===== config.mk =====
export PLATFORM = ihp-sg13g2
export DESIGN_NAME = reg_scoreboard
export DESIGN_NICKNAME = d
export VERILOG_FILES = /design/src/rtl/reg_scoreboard_pkg.sv /design/src/rtl/reg_scoreboard.sv
export SDC_FILE = /design/constraint.sdc
export NUM_CORES = 1
export LEC_CHECK = 0
export BUFFER_PORTS_ARGS = -buffer_cell sg13g2_buf_2
export CAP_MARGIN = 20
export CORE_ASPECT_RATIO = 1.2
export CORE_UTILIZATION = 59
export CTS_CLUSTER_DIAMETER = 80
export DETAILED_ROUTE_END_ITERATION = 6
export PLACE_DENSITY = 0.83
export SETUP_SLACK_MARGIN = 0.4
export SKIP_LAST_GASP = 1
export SYNTH_ARGS = -nofsm -noshare
export SYNTH_HDL_FRONTEND = slang
export SYNTH_SLANG_ARGS = --single-unit

===== constraint.sdc =====
create_clock -name clk -period 2.87 [get_ports clk]
set_input_delay 0.1435 -clock clk [delete_from_list [all_inputs] [get_ports clk]]
set_output_delay 0.1435 -clock clk [all_outputs]
set_load 0.02 [all_outputs]

===== src/rtl/reg_scoreboard_pkg.sv =====
// Shared definitions for the register scoreboard: drain FSM encoding and
// the default in-flight limit for long-latency writes.
package reg_scoreboard_pkg;

  typedef enum logic [1:0] {
    SB_IDLE  = 2'd0,
    SB_DRAIN = 2'd1,
    SB_ACK   = 2'd2
  } sb_state_e;

  localparam int SB_MAX_OUTSTANDING_DEF = 4;

endpackage


===== src/rtl/reg_scoreboard.sv =====
// Register scoreboard: tracks pending long-latency writes, raises decode
// stalls for RAW/WAW/full hazards and drains all outstanding ops on request.
module reg_scoreboard
  import reg_scoreboard_pkg::*;
#(
  parameter int MAX_OUTSTANDING = SB_MAX_OUTSTANDING_DEF
) (
  input  logic        clk,
  input  logic        rst,
  input  logic        issue_valid,
  input  logic [4:0]  rs1_d,
  input  logic [4:0]  rs2_d,
  input  logic [4:0]  rd_d,
  input  logic        uses_rs1,
  input  logic        uses_rs2,
  input  logic        wr_en_d,
  input  logic        long_op,
  input  logic        flush_exe,
  input  logic        wb_done,
  input  logic [4:0]  wb_rd,
  input  logic        drain_req,
  output logic        stall_id,
  output logic        drain_ack,
  output logic [31:0] busy_mask,
  output logic [3:0]  outstanding
);

  localparam logic [3:0] OUT_MAX = 4'(MAX_OUTSTANDING);

  sb_state_e   state, state_nxt;
  logic        clr_hit, set_hit, accept;
  logic        raw_hit, waw_hit, full_hit, drain_hit;
  logic [31:0] clr_vec, set_vec, eff_busy;

  // A retiring register reads as free this cycle (decode write-through).
  // WAW uses the same view so a same-cycle reissue can win over the clear.
  assign clr_hit  = wb_done & (wb_rd != 5'd0) & busy_mask[wb_rd];
  assign clr_vec  = clr_hit ? (32'd1 << wb_rd) : 32'd0;
  assign eff_busy = busy_mask & ~clr_vec;

  assign raw_hit   = (uses_rs1 & (rs1_d != 5'd0) & eff_busy[rs1_d]) |
                     (uses_rs2 & (rs2_d != 5'd0) & eff_busy[rs2_d]);
  assign waw_hit   = long_op & wr_en_d & (rd_d != 5'd0) & eff_busy[rd_d];
  assign full_hit  = long_op & (outstanding == OUT_MAX) & ~clr_hit;
  assign drain_hit = (state != SB_IDLE);

  assign stall_id = issue_valid & (raw_hit | waw_hit | full_hit | drain_hit);
  assign accept   = issue_valid & ~stall_id & ~flush_exe;
  assign set_hit  = accept & long_op & wr_en_d & (rd_d != 5'd0);
  assign set_vec  = set_hit ? (32'd1 << rd_d) : 32'd0;

  always_ff @(posedge clk) begin
    if (rst) begin
      busy_mask   <= 32'd0;
      outstanding <= 4'd0;
    end else begin
      busy_mask <= (busy_mask & ~clr_vec) | set_vec;
      case ({set_hit, clr_hit})
        2'b10:   if (outstanding != 4'hF) outstanding <= outstanding + 4'd1;
        2'b01:   if (outstanding != 4'h0) outstanding <= outstanding - 4'd1;
        default: outstanding <= outstanding;
      endcase
    end
  end

  always_ff @(posedge clk) begin
    if (rst) state <= SB_IDLE;
    else     state <= state_nxt;
  end

  always_comb begin
    state_nxt = state;
    drain_ack = 1'b0;
    case (state)
      SB_IDLE:  if (drain_req) state_nxt = SB_DRAIN;
      SB_DRAIN: if (outstanding == 4'd0) state_nxt = SB_ACK;
      SB_ACK: begin
        drain_ack = 1'b1;
        state_nxt = SB_IDLE;
      end
      default:  state_nxt = SB_IDLE;
    endcase
  end

endmodule


* Yosys cells after proc, flatten, opt, wreduce, memory -nomap -nowiden
Cells that the tools add are included.
** Cells by class
- Reduce and logical (&&, ||, !) cells :: 11
- Order comparisons :: 4
- Add/sub/neg operators :: 2
- Mux-type cells :: 17
- Shift operators :: 2
- Equal/unequal tests :: 10
- Bitwise logic cells :: 27
** Operators with widths (count)
- $mux W32 :: 2
- $shl A1 B5 Y32 const A :: 2
- $and A32 B32 Y32 :: 1
- $not A32 Y32 :: 1
- $or A32 B32 Y32 :: 1
- $lt A5 B6 Y1 const B :: 4
- $bmux W1 S5 :: 4
- $reduce_bool A5 Y1 :: 4
- $and A1 B1 Y1 :: 17
- $mux W4 :: 2
- $ne A2 B2 Y1 const B :: 4
- $pmux W4 S2 :: 1
- $mux W1 :: 5
- $add A4 B1 Y4 const B :: 1
- $eq A2 B1 Y1 const B :: 2
- $eq A2 B2 Y1 const B :: 2
- $eq A4 B3 Y1 const B :: 1
- $logic_not A4 Y1 :: 1
- $mux W2 :: 2
- $ne A4 B4 Y1 const B :: 1
- $or A1 B1 Y1 :: 4
- $pmux W2 S2 :: 1
- $reduce_bool A2 Y1 :: 2
- $reduce_bool A4 Y1 :: 1
- other kinds (5) :: 7
** Storage, ports and cells
- Logic and storage cells :: 76
- Register bits after elaboration :: 38

* Longest topological paths before layout
Gate-level depths: netlist (run 1).
- Depth in word-level cells :: 23
- Mapped depth :: 14

* Least setup slack after synthesis (run 1)
Ideal clock, no wire load.
- Kind :: reg2reg
- From :: register busy_mask[17]
- To :: register outstanding[2]
- Slack :: 0.787 ns
- Buffers on the path :: 1
- Setup time :: 0.138 ns
- Cell stages (with the launch flop) :: 12
- Period minus slack after synthesis :: 2.083 ns
- Arrival :: 1.945 ns
- Required time :: 2.732 ns
- Cells stage by stage :: dfrbpq_1 -> mux2_1 -> mux4_1 -> nand4_1 -> a22oi_1 -> o21ai_1 -> o21ai_1 -> a221oi_1 -> nor4_2 -> buf_8 -> mux2_1 -> a221oi_1
** On the way
- Cells in the longest elaborated chain, start to end :: 23
- Elaborated cells on any way between the ends :: 35
- Classes of those cells :: eq/ne (4); mux (10); bitwise (19); reduce/logical (2)
** RTL lines
- from (decl) :: RTL line reg_scoreboard.sv:24 : output logic [31:0] busy_mask,
- from (signal assigned) :: RTL line reg_scoreboard.sv:57 : busy_mask <= (busy_mask & ~clr_vec) | set_vec;
- $bmux W1 S5 :: RTL line reg_scoreboard.sv:37 : assign clr_hit = wb_done & (wb_rd != 5'd0) & busy_mask[wb_rd];
- $mux W1 (implied by the code) :: RTL line reg_scoreboard.sv:37
- $and A1 B1 Y1 :: RTL line reg_scoreboard.sv:37
- $mux W32 :: RTL line reg_scoreboard.sv:38 : assign clr_vec = clr_hit ? (32'd1 << wb_rd) : 32'd0;
- $not A32 Y32 :: RTL line reg_scoreboard.sv:39 : assign eff_busy = busy_mask & ~clr_vec;
- $and A32 B32 Y32 :: RTL line reg_scoreboard.sv:39
- $bmux W1 S5, on equally long branches :: RTL line reg_scoreboard.sv:41, reg_scoreboard.sv:42
- $mux W1, on equally long branches :: RTL line reg_scoreboard.sv:41, reg_scoreboard.sv:42
- [2 not listed]
- $or A1 B1 Y1 (3 in series) :: RTL line reg_scoreboard.sv:47 : assign stall_id = issue_valid & (raw_hit | waw_hit | full_hit | drain_hit);
- $and A1 B1 Y1 :: RTL line reg_scoreboard.sv:47
- $not A1 Y1 :: RTL line reg_scoreboard.sv:48 : assign accept = issue_valid & ~stall_id & ~flush_exe;
- $and A1 B1 Y1 (2 in series) :: RTL line reg_scoreboard.sv:48
- $and A1 B1 Y1 (3 in series) :: RTL line reg_scoreboard.sv:49 : assign set_hit = accept & long_op & wr_en_d & (rd_d != 5'd0);
- $eq A2 B1 Y1 / $eq A2 B2 Y1 (equally long branches) :: RTL line reg_scoreboard.sv:58 : case ({set_hit, clr_hit})
- $ne A2 B2 Y1 (no line) / $reduce_bool A2 Y1 (equally long branches)
- $reduce_and A3 Y1 (no line)
- to (signal assigned) :: RTL line reg_scoreboard.sv:59 : 2'b10: if (outstanding != 4'hF) outstanding <= outstanding + 4'd1;
- to (signal assigned) :: RTL line reg_scoreboard.sv:60 : 2'b01: if (outstanding != 4'h0) outstanding <= outstanding - 4'd1;
- to (signal assigned) :: RTL line reg_scoreboard.sv:61 : default: outstanding <= outstanding;
- to (decl) :: RTL line reg_scoreboard.sv:25 : output logic [3:0] outstanding
Several ways; a longest one is shown, not always the timed one. The select of a mux whose other input is x is not followed.
A chain may end at the register's enable or synchronous reset.

* Worst setup path after layout (run 1)
- From :: register busy_mask[21]
- To :: register outstanding[0]
The elaborated chain is that of the path after synthesis.

==> results of run 1 <==
metrics by stage:
step	hold slack (ns)	cell area [um^2]
after floorplan	0.290	7100
final	0.165	7750
after CTS	0.149	7650
after detailed placement	0.324	7490
after global routing	0.146	7750
after global placement	0.305	7490
layer usage:
layer	global-route usage (%)	vias up	part of all wire (%)	wire length (um)
Metal1	-	2092	-	-
Metal2	31.4	2062	45	8210
Metal3	17.4	373	43	7710
Metal4	1.29	8	12	2140
Metal5	0	-	0.31	56
cells in the final DEF, fill, tap and decap left out, drive strengths merged:
master  instances
buf           136
nand2          46
o21ai          40
tiehi          37
dfrbpq         37
nand3          33
a21oi          33
nand4          28
nor2b          27
nor2           26
nand2b         25
inv            22
and2           20
a221oi         18
or2            18
mux2           17
nor3           16
nor4           12
mux4           10
a22oi           9
nand3b          7
and4            6
or4             5
and3            4
a21o            3
xnor2           1
or3             1
xor2            1
tielo           1
power groups by stage:
stage / Clock (mW) / Combinational, mW / Sequential, mW
global route: 0.266 / 0.216 / 0.704
finish: 0.238 / 0.200 / 0.705
CTS: 0.245 / 0.191 / 0.704
detailed placement: 0 / 0.190 / 0.713
global placement: 0 / 0.186 / 0.713
floorplan: 0 / 0.150 / 0.713
final cells by class:
class,instances,area [um^2],share of cell area [%]
multi-input cells,406,4360,56.2
flip-flops and latches,37,1810,23.4
repair buffers,127,1050,13.5
tie cells,38,276,3.56
clock buffers,9,131,1.69
inverters,19,105,1.36
clock inverters,3,16.3,0.211
worst max-delay path, cell delays in order, from the launching register on:
cell,delay (ns)
dfrbpq_1,0.25
mux2_1,0.18
mux4_1,0.26
buf_1,0.10
a21oi_1,0.20
nand2_1,0.10
a21oi_1,0.11
o21ai_1,0.09
a221oi_1,0.30
nor4_2,0.16
buf_1,0.17
or2_1,0.13
a221oi_1,0.19
cells by family after synthesis:
| group | share of synthesized area [%] |
|---|---|
| AO/OA/AOI/OAI | 15.6 |
| XOR/XNOR | 0.425 |
| buffers and inverters | 9.61 |
| flip-flops | 26.5 |
| multiplexers | 10.1 |
| other | 0.212 |
| AND/OR/NAND/NOR | 37.6 |
state kept, by name, summed over array words and instances, names as in the netlist:
signal,flops
busy_mask,31
state,2
outstanding,4
synth_stat cells, drive strengths merged:
cell type | instances | area [um^2]
and2 | 20 | 181
nor3 | 16 | 152
mux2 | 17 | 308
buf | 44 | 552
or3 | 1 | 12.7
nor2b | 27 | 252
tiehi | 1 | 7.26
nand2b | 25 | 227
xnor2 | 1 | 14.5
nand2 | 46 | 334
or4 | 5 | 72.6
and4 | 6 | 87.1
mux4 | 10 | 381
nand3b | 7 | 88.9
or2 | 18 | 163
nand3 | 33 | 299
a21oi | 33 | 305
nor4 | 12 | 152
and3 | 4 | 50.8
a22oi | 9 | 97.6
inv | 19 | 105
nor2 | 26 | 192
nand4 | 28 | 305
xor2 | 1 | 14.5
a221oi | 18 | 261
tielo | 1 | 7.26
a21o | 3 | 38.1
dfrbpq | 37 | 1810
o21ai | 40 | 363
what timing repair did:
item	4_1_cts	5_1_grt
pin swaps	1	5
setup buffers	2	12
endpoints found under the setup margin	2	34
resized for setup	0	3
path summary, 6_finish.rpt:
kind,start,to,slack (ns),cells after the start
setup / recovery,busy_mask[21]$_SDFF_PP0_,outstanding[0]$_SDFFE_PP0P_,0.48,12
hold / removal,rst,state[0]$_SDFFE_PP0P_,0.17,3
setup reg to reg,busy_mask[21]$_SDFF_PP0_,outstanding[0]$_SDFFE_PP0P_,0.48,12
hold reg to reg,state[0]$_SDFFE_PP0P_,state[1]$_SDFFE_PP0P_,0.33,1
==> results_dict.tcl, run 1 <==
set metrics [dict create \
    status "finished, final reports clean" \
    crit_fanout 7 \
    hold_path.class "input pin to register" \
    cts_buffers 9 \
    rows 30 \
    grt.total_usage_pct 12.1 \
    startpoint_type "register" \
    rsz0062_at_grt "false" \
    htree_levels 3 \
    synth_cells 508 \
    place_congestion 0.531 \
    ys_types 39 \
    drv_fanout 0 \
    p_sw_share_pct 21.2 \
    fin_crit_ns 2.39 \
    dr_total_vias 4535 \
    combPwrFrac_pct 17.5 \
    io_buffer_count 66 \
    p_leak_nw 240 \
    routedWlPerCell_um 28.3 \
    post-place-cells 613 \
    setup_ws_ns 0.482 \
    slew_headroom_pct 81.9 \
    drt-total-wl_um 18100 \
    synth_area_per_cell_um2 13.5 \
    clockBufferDepth 2 \
    cts_root_buf "buf_4" \
    maxCapViolCount 0 \
    cts_hold_buf 0 \
    drt_iter0_markers 566 \
    insertedDiodeCount 0 \
    period_share_pct 83.2 \
    powerDensity_nw_per_um2 147 \
    clkPwrFrac_pct 20.8 \
    p_int_uw 900 \
    place_hpwl_um 14500 \
    syn_area_um2 6840 \
    start_util_pct 61.6 \
    fin_skew_ns 0.00439 \
    ys_seq_elements 37 \
    first_pass_iters 4 \
    worstPathArrival_ns 2.45 \
    power_mw 1.14 \
    final_cells 639 \
    crit_type "register to register" \
    vias_per_cell 7.10 \
    clk_latency_ns 0.22 \
    seqPwrFrac_pct 61.7 \
    core_um2 11100 \
    n_fill_cell 585 \
    die_h_um 153 \
    hold_viol_final 0 \
    drcViolationCount 0 \
    grt_max_degree 9 \
    tap_cells 0 \
    final_layout_size_suffix_gt1_share_pct 13.9 \
    cts_sinks 37 \
    area_delta_synth_final_pct 13.3 \
    required_ns 2.93 \
    nNetsFinal 668 \
    overflow 0 \
    dieArea_um2 20400 \
    p_sw_uw 243 \
    grt_pass1_wl_um 27700 \
    ant_nets 0 \
    pin_count 68 \
    cp-end-kind "register" \
    yosysSeqAreaShare_pct 26.5 \
    path_clk_slew_ns 0.04 \
    slew_viol_final 0 \
    pre_cts_ws_ns 0.210 \
    setup_viol 0 \
    ir_worst_vdd_mv 2.21 \
    ys.warnings.count 1 \
    final_util_pct 69.8 \
    setup_tns_ns 0 \
    grt_pass1_vias 4127 \
    tightest_slew_ns 0.454 \
    antenna_found_initial 0 \
    cts_tree "done" \
    die_x_um 133 \
    max_freq_ghz 0.419 \
]
No activity file was read; power rests on OpenSTA's default activity.
==> inputs of run 2 (changes only) <==
CORE_UTILIZATION = 54   (was 59)
PLACE_DENSITY = 0.8   (was 0.83)
clock period = 2.1 ns   (was 2.87 ns; I/O delays follow)
==> results_dict.tcl, run 2 (synthesis results as in run 1) <==
set metrics [dict create \
    grt_pass1_vias 4570 \
    hold_viol_final 0 \
    reg.largest.list "busy_mask x31, outstanding x4, state x2" \
    cts_tree "done" \
    start_util_pct 55.3 \
    final_cells 717 \
    vias_per_cell 6.88 \
    r2r_cells 14 \
    drt_iter0_markers 655 \
    power_mw 1.64 \
    worstPathArrival_ns 2.24 \
    status "finished, violations left" \
    setup_ws_ns -0.0336 \
    grt.total_usage_pct 12.5 \
    ir_worst_vdd_mv 2.28 \
    startpoint_type "register" \
    path_clk_slew_ns 0.05 \
    core_um2 12400 \
    place_hpwl_um 15900 \
    cp_slowest_cell "a221oi_1" \
    setup_viol 4 \
    clockBufferDepth 2 \
    routedWlPerCell_um 28.1 \
    crit_fanout 5 \
    period_share_pct 102 \
    first_pass_iters 5 \
    slew_viol_final 0 \
    rows 32 \
    tightest_slew_ns 0.374 \
    dr_total_vias 4932 \
    cts_hold_buf 0 \
    htree_levels 3 \
    max_freq_ghz 0.469 \
    clk_latency_ns 0.23 \
    mostFrequentLayoutCell "buf_1" \
    crit_type "register to register" \
    stdcell_area_um2 8550 \
    post-place-cells 677 \
    nNetsFinal 742 \
    fin_skew_ns 0.00992 \
    tap_cells 0 \
    overflow 0 \
    multi_input_area_um2 4420 \
    p_leak_nw 278 \
    die_x_um 138 \
    slew_headroom_pct 85.1 \
    cts_buffers 9 \
    io_buffer_count 66 \
    grt_pass1_wl_um 30500 \
    cp-end-kind "register" \
    max_flop_register "busy_mask" \
    fin_crit_ns 2.13 \
    maxCapViolCount 0 \
    powerDensity_nw_per_um2 192 \
    final_layout_size_suffix_gt1_share_pct 17.7 \
    drv_fanout 0 \
    grt_max_degree 9 \
    n_fill_cell 645 \
    insertedDiodeCount 0 \
    drcViolationCount 0 \
    area_delta_synth_final_pct 25.0 \
    holdPathStages 3 \
    rsz0062_at_grt "true" \
    largest_register_ffs 31 \
    die_h_um 158 \
    place_congestion 0.562 \
    cts_sinks 37 \
    ant_nets 0 \
    cts_root_buf "buf_4" \
    violations "setup timing" \
    dpl_cell_area_um2 8060 \
    dieArea_um2 21800 \
    path_cells "mux2_1 > nor3_2 > o21ai_1 > buf_1 > mux4_1 > nand2_1 > nand4_1 > a221oi_1 > nor4_2 > buf_2 > buf_1 > buf_8 > mux2_1 > and4_1" \
    pin_count 68 \
    required_ns 2.21 \
    final_cell_mix "buf_1, buf_2, nand2_1" \
    drt-total-wl_um 20100 \
    seq_area_um2 1830 \
    antenna_found_initial 0 \
    hold_path.class "input pin to register" \
    cp_slowest_stage_delay_ns 0.26 \
]
run 2: cell type report:
type | instances | share of cell area, %
multi-input cells | 406 | 51.7
tie cells | 38 | 3.23
clock inverters | 3 | 0.191
inverters | 19 | 1.23
flip-flops and latches | 37 | 21.4
repair buffers | 201 | 20.4
clock buffers | 13 | 1.87
run 2: per-layer routing:
metal | vias up | GRT usage (%) | routed length [um]
Metal5 | - | 0 | 143
Metal4 | 22 | 1.54 | 2380
Metal3 | 442 | 17.1 | 8120
Metal2 | 2208 | 34.4 | 9490
Metal1 | 2260 | - | -
run 2: where the power goes:
part | switching (mW) | internal [mW] | total (mW)
logic | 0.181 | 0.137 | 0.318
clock network | 0.177 | 0.183 | 0.360
registers | 0.00334 | 0.959 | 0.962
total | 0.362 | 1.28 | 1.64
run 2: worst paths after layout:
kind,start,to,slack (ns)
setup / recovery,busy_mask[24]$_SDFF_PP0_,outstanding[1]$_SDFFE_PP0P_,-0.03
hold / removal,rst,outstanding[0]$_SDFFE_PP0P_,0.08
setup reg to reg,busy_mask[24]$_SDFF_PP0_,outstanding[1]$_SDFFE_PP0P_,-0.03
hold reg to reg,state[0]$_SDFFE_PP0P_,state[1]$_SDFFE_PP0P_,0.33
run 2: critical path, delay by kind of cell (launching register included):
family	cells	cell delay [ns]
AOI/OAI and AO/OA	2	0.41
buffers and inverters	4	0.38
DFF	1	0.19
muxes	3	0.45
and+or+nand+nor	5	0.59
run 2: timing repair:
item / CTS / global route
resized for setup: 15 / 7
setup buffers: 20 / 4
pin swaps: 27 / 13
hold endpoints to repair: 0 / 0
setup endpoints to repair: 36 / 36
run 2: stage by stage:
stage	worst slack [ns]	util, %	hold WS (ns)	setup TNS (ns)
final	-0.0336	69.1	0.0759	-0.0793
after global routing	-0.170	69.1	0.0611	-3.64
after global placement	-0.0545	65.2	0.302	-0.469
after floorplan	0.141	-	0.271	0
after CTS	0.0896	68.4	0.0604	0
after detailed placement	-0.0985	65.2	0.314	-1.29
==> inputs of run 3 (changes only) <==
RECOVER_POWER = 50   (was default)
==> results_dict.tcl, run 3 (synthesis results as in run 1) <==
set metrics [dict create \
    nNetsFinal 742 \
    drt-total-wl_um 20100 \
    place_hpwl_um 15900 \
    timing.critical_path.buf_inv 4 \
    antenna_found_initial 0 \
    rows 32 \
    crit_fanout 5 \
    dieArea_um2 21800 \
    final_layout_size_suffix_gt1_share_pct 15.1 \
    setup_viol 3 \
    cts_buffers 9 \
    fin_crit_ns 2.16 \
    drcViolationCount 0 \
    overflow 0 \
    worstPathArrival_ns 2.27 \
    area_delta_synth_final_pct 24.5 \
    fin_skew_ns 0.00958 \
    max_flop_register "busy_mask" \
    period_share_pct 103 \
    clk_latency_ns 0.23 \
    pre_cts_ws_ns -0.0985 \
    p_leak_nw 277 \
    largest_register_ffs 31 \
    drv_fanout 0 \
    htree_levels 3 \
    final_util_pct 68.8 \
    path_cells "mux2_1 > nor3_2 > o21ai_1 > buf_1 > mux4_1 > nand2_1 > nand4_1 > a221oi_1 > nor4_2 > buf_2 > buf_1 > buf_8 > mux2_1 > and4_1" \
    tightest_slew_ns 0.368 \
    grt_max_degree 9 \
    ant_nets 0 \
    grt_pass1_vias 4570 \
    grt_pass1_wl_um 30500 \
    cts_sinks 37 \
    cpLargestDelayFamily "simple AND/OR/NAND/NOR gates" \
    tap_cells 0 \
    slew_viol_final 0 \
    mostFrequentLayoutCell "buf_1" \
    vias_per_cell 6.86 \
    core_um2 12400 \
    insertedDiodeCount 0 \
    status "finished, violations left" \
    n_fill_cell 655 \
    hold_path.class "input pin to register" \
    startpoint_type "register" \
    io_buffer_count 66 \
    crit_type "register to register" \
    first_pass_iters 5 \
    clockBufferDepth 2 \
    hold_viol_final 0 \
    place_congestion 0.562 \
    cts_root_buf "buf_4" \
    powerDensity_nw_per_um2 193 \
    cp_slowest_stage_delay_ns 0.26 \
    drt_iter0_markers 639 \
    reg.largest.list "busy_mask x31, outstanding x4, state x2" \
    cp_slowest_cell "a221oi_1" \
    routedWlPerCell_um 28.0 \
    dr_total_vias 4922 \
    start_util_pct 55.3 \
    die_x_um 138 \
    slew_headroom_pct 85.3 \
    max_freq_ghz 0.464 \
    path_clk_slew_ns 0.05 \
    setup_ws_ns -0.0552 \
    maxCapViolCount 0 \
    final_cell_mix "buf_1, buf_2, nand2_1" \
    grt.total_usage_pct 12.5 \
    pin_count 68 \
    violations "setup timing" \
    ir_worst_vdd_mv 2.28 \
    required_ns 2.21 \
    cp-end-kind "register" \
    rsz0062_at_grt "true" \
    cts_tree "done" \
    die_h_um 158 \
]
## run 3: cell types whose count changed in the layout (fill, tap and decap cells not counted)
cell	delta
buf_1	+19
buf_2	-19
## run 3: where the power goes
group          total, mW  internal, mW  switching (mW)
combinational      0.318         0.137           0.181
sequential         0.962         0.959         0.00336
clock              0.361         0.183           0.178
total               1.64          1.28           0.363
## run 3: final timing paths
kind	startpoint	endpoint	slack [ns]	cells past startpoint
worst min-delay path	rst	outstanding[0]$_SDFFE_PP0P_	0.07	3
worst min register to register	state[0]$_SDFFE_PP0P_	state[1]$_SDFFE_PP0P_	0.33	1
worst max-delay path	busy_mask[25]$_SDFF_PP0_	outstanding[1]$_SDFFE_PP0P_	-0.06	14
worst max register to register	busy_mask[25]$_SDFF_PP0_	outstanding[1]$_SDFFE_PP0P_	-0.06	14
## run 3: metal layers
layer	share of wire [%]	global-route usage, %	wire [um]	up-vias
Metal1	-	-	-	2260
Metal2	47	34.4	9410	2203
Metal3	40	17.1	8080	439
Metal4	12	1.54	2460	20
Metal5	0.49	0	99	-
## run 3: metrics by stage
step           power [mW]  TNS (ns)  cells  area (um^2)  hold slack [ns]
2_1_floorplan        1.18         0    544         7160            0.271
3_3_place_gp         1.25    -0.469    677         8060            0.302
3_5_place_dp         1.26     -1.29    677         8060            0.314
4_1_cts              1.63         0    713         8460           0.0604
5_1_grt              1.70     -3.64    717         8510           0.0611
6_report             1.64   -0.0989    717         8510           0.0726
## run 3: final cells by class
class                   instances  area (um^2)  area share [%]
multi-input cells             406         4420            51.9
inverters                      19          105            1.24
flip-flops and latches         37         1830            21.5
tie cells                      38          276            3.24
clock inverters                 3         16.3           0.192
clock buffers                  13          160            1.88
repair buffers                201         1710            20.0
## run 3: worst min-delay path, stage by stage
cell and delay [ns]:
buf_2 0.07, nand2b_1 0.07, a221oi_1 0.03
## run 3: repair_timing
item	4_1_cts	5_1_grt
hold buffers	0	0
gates resized for setup	15	7
pin swaps	27	13
setup buffers	20	4
endpoints found under the setup margin	36	36
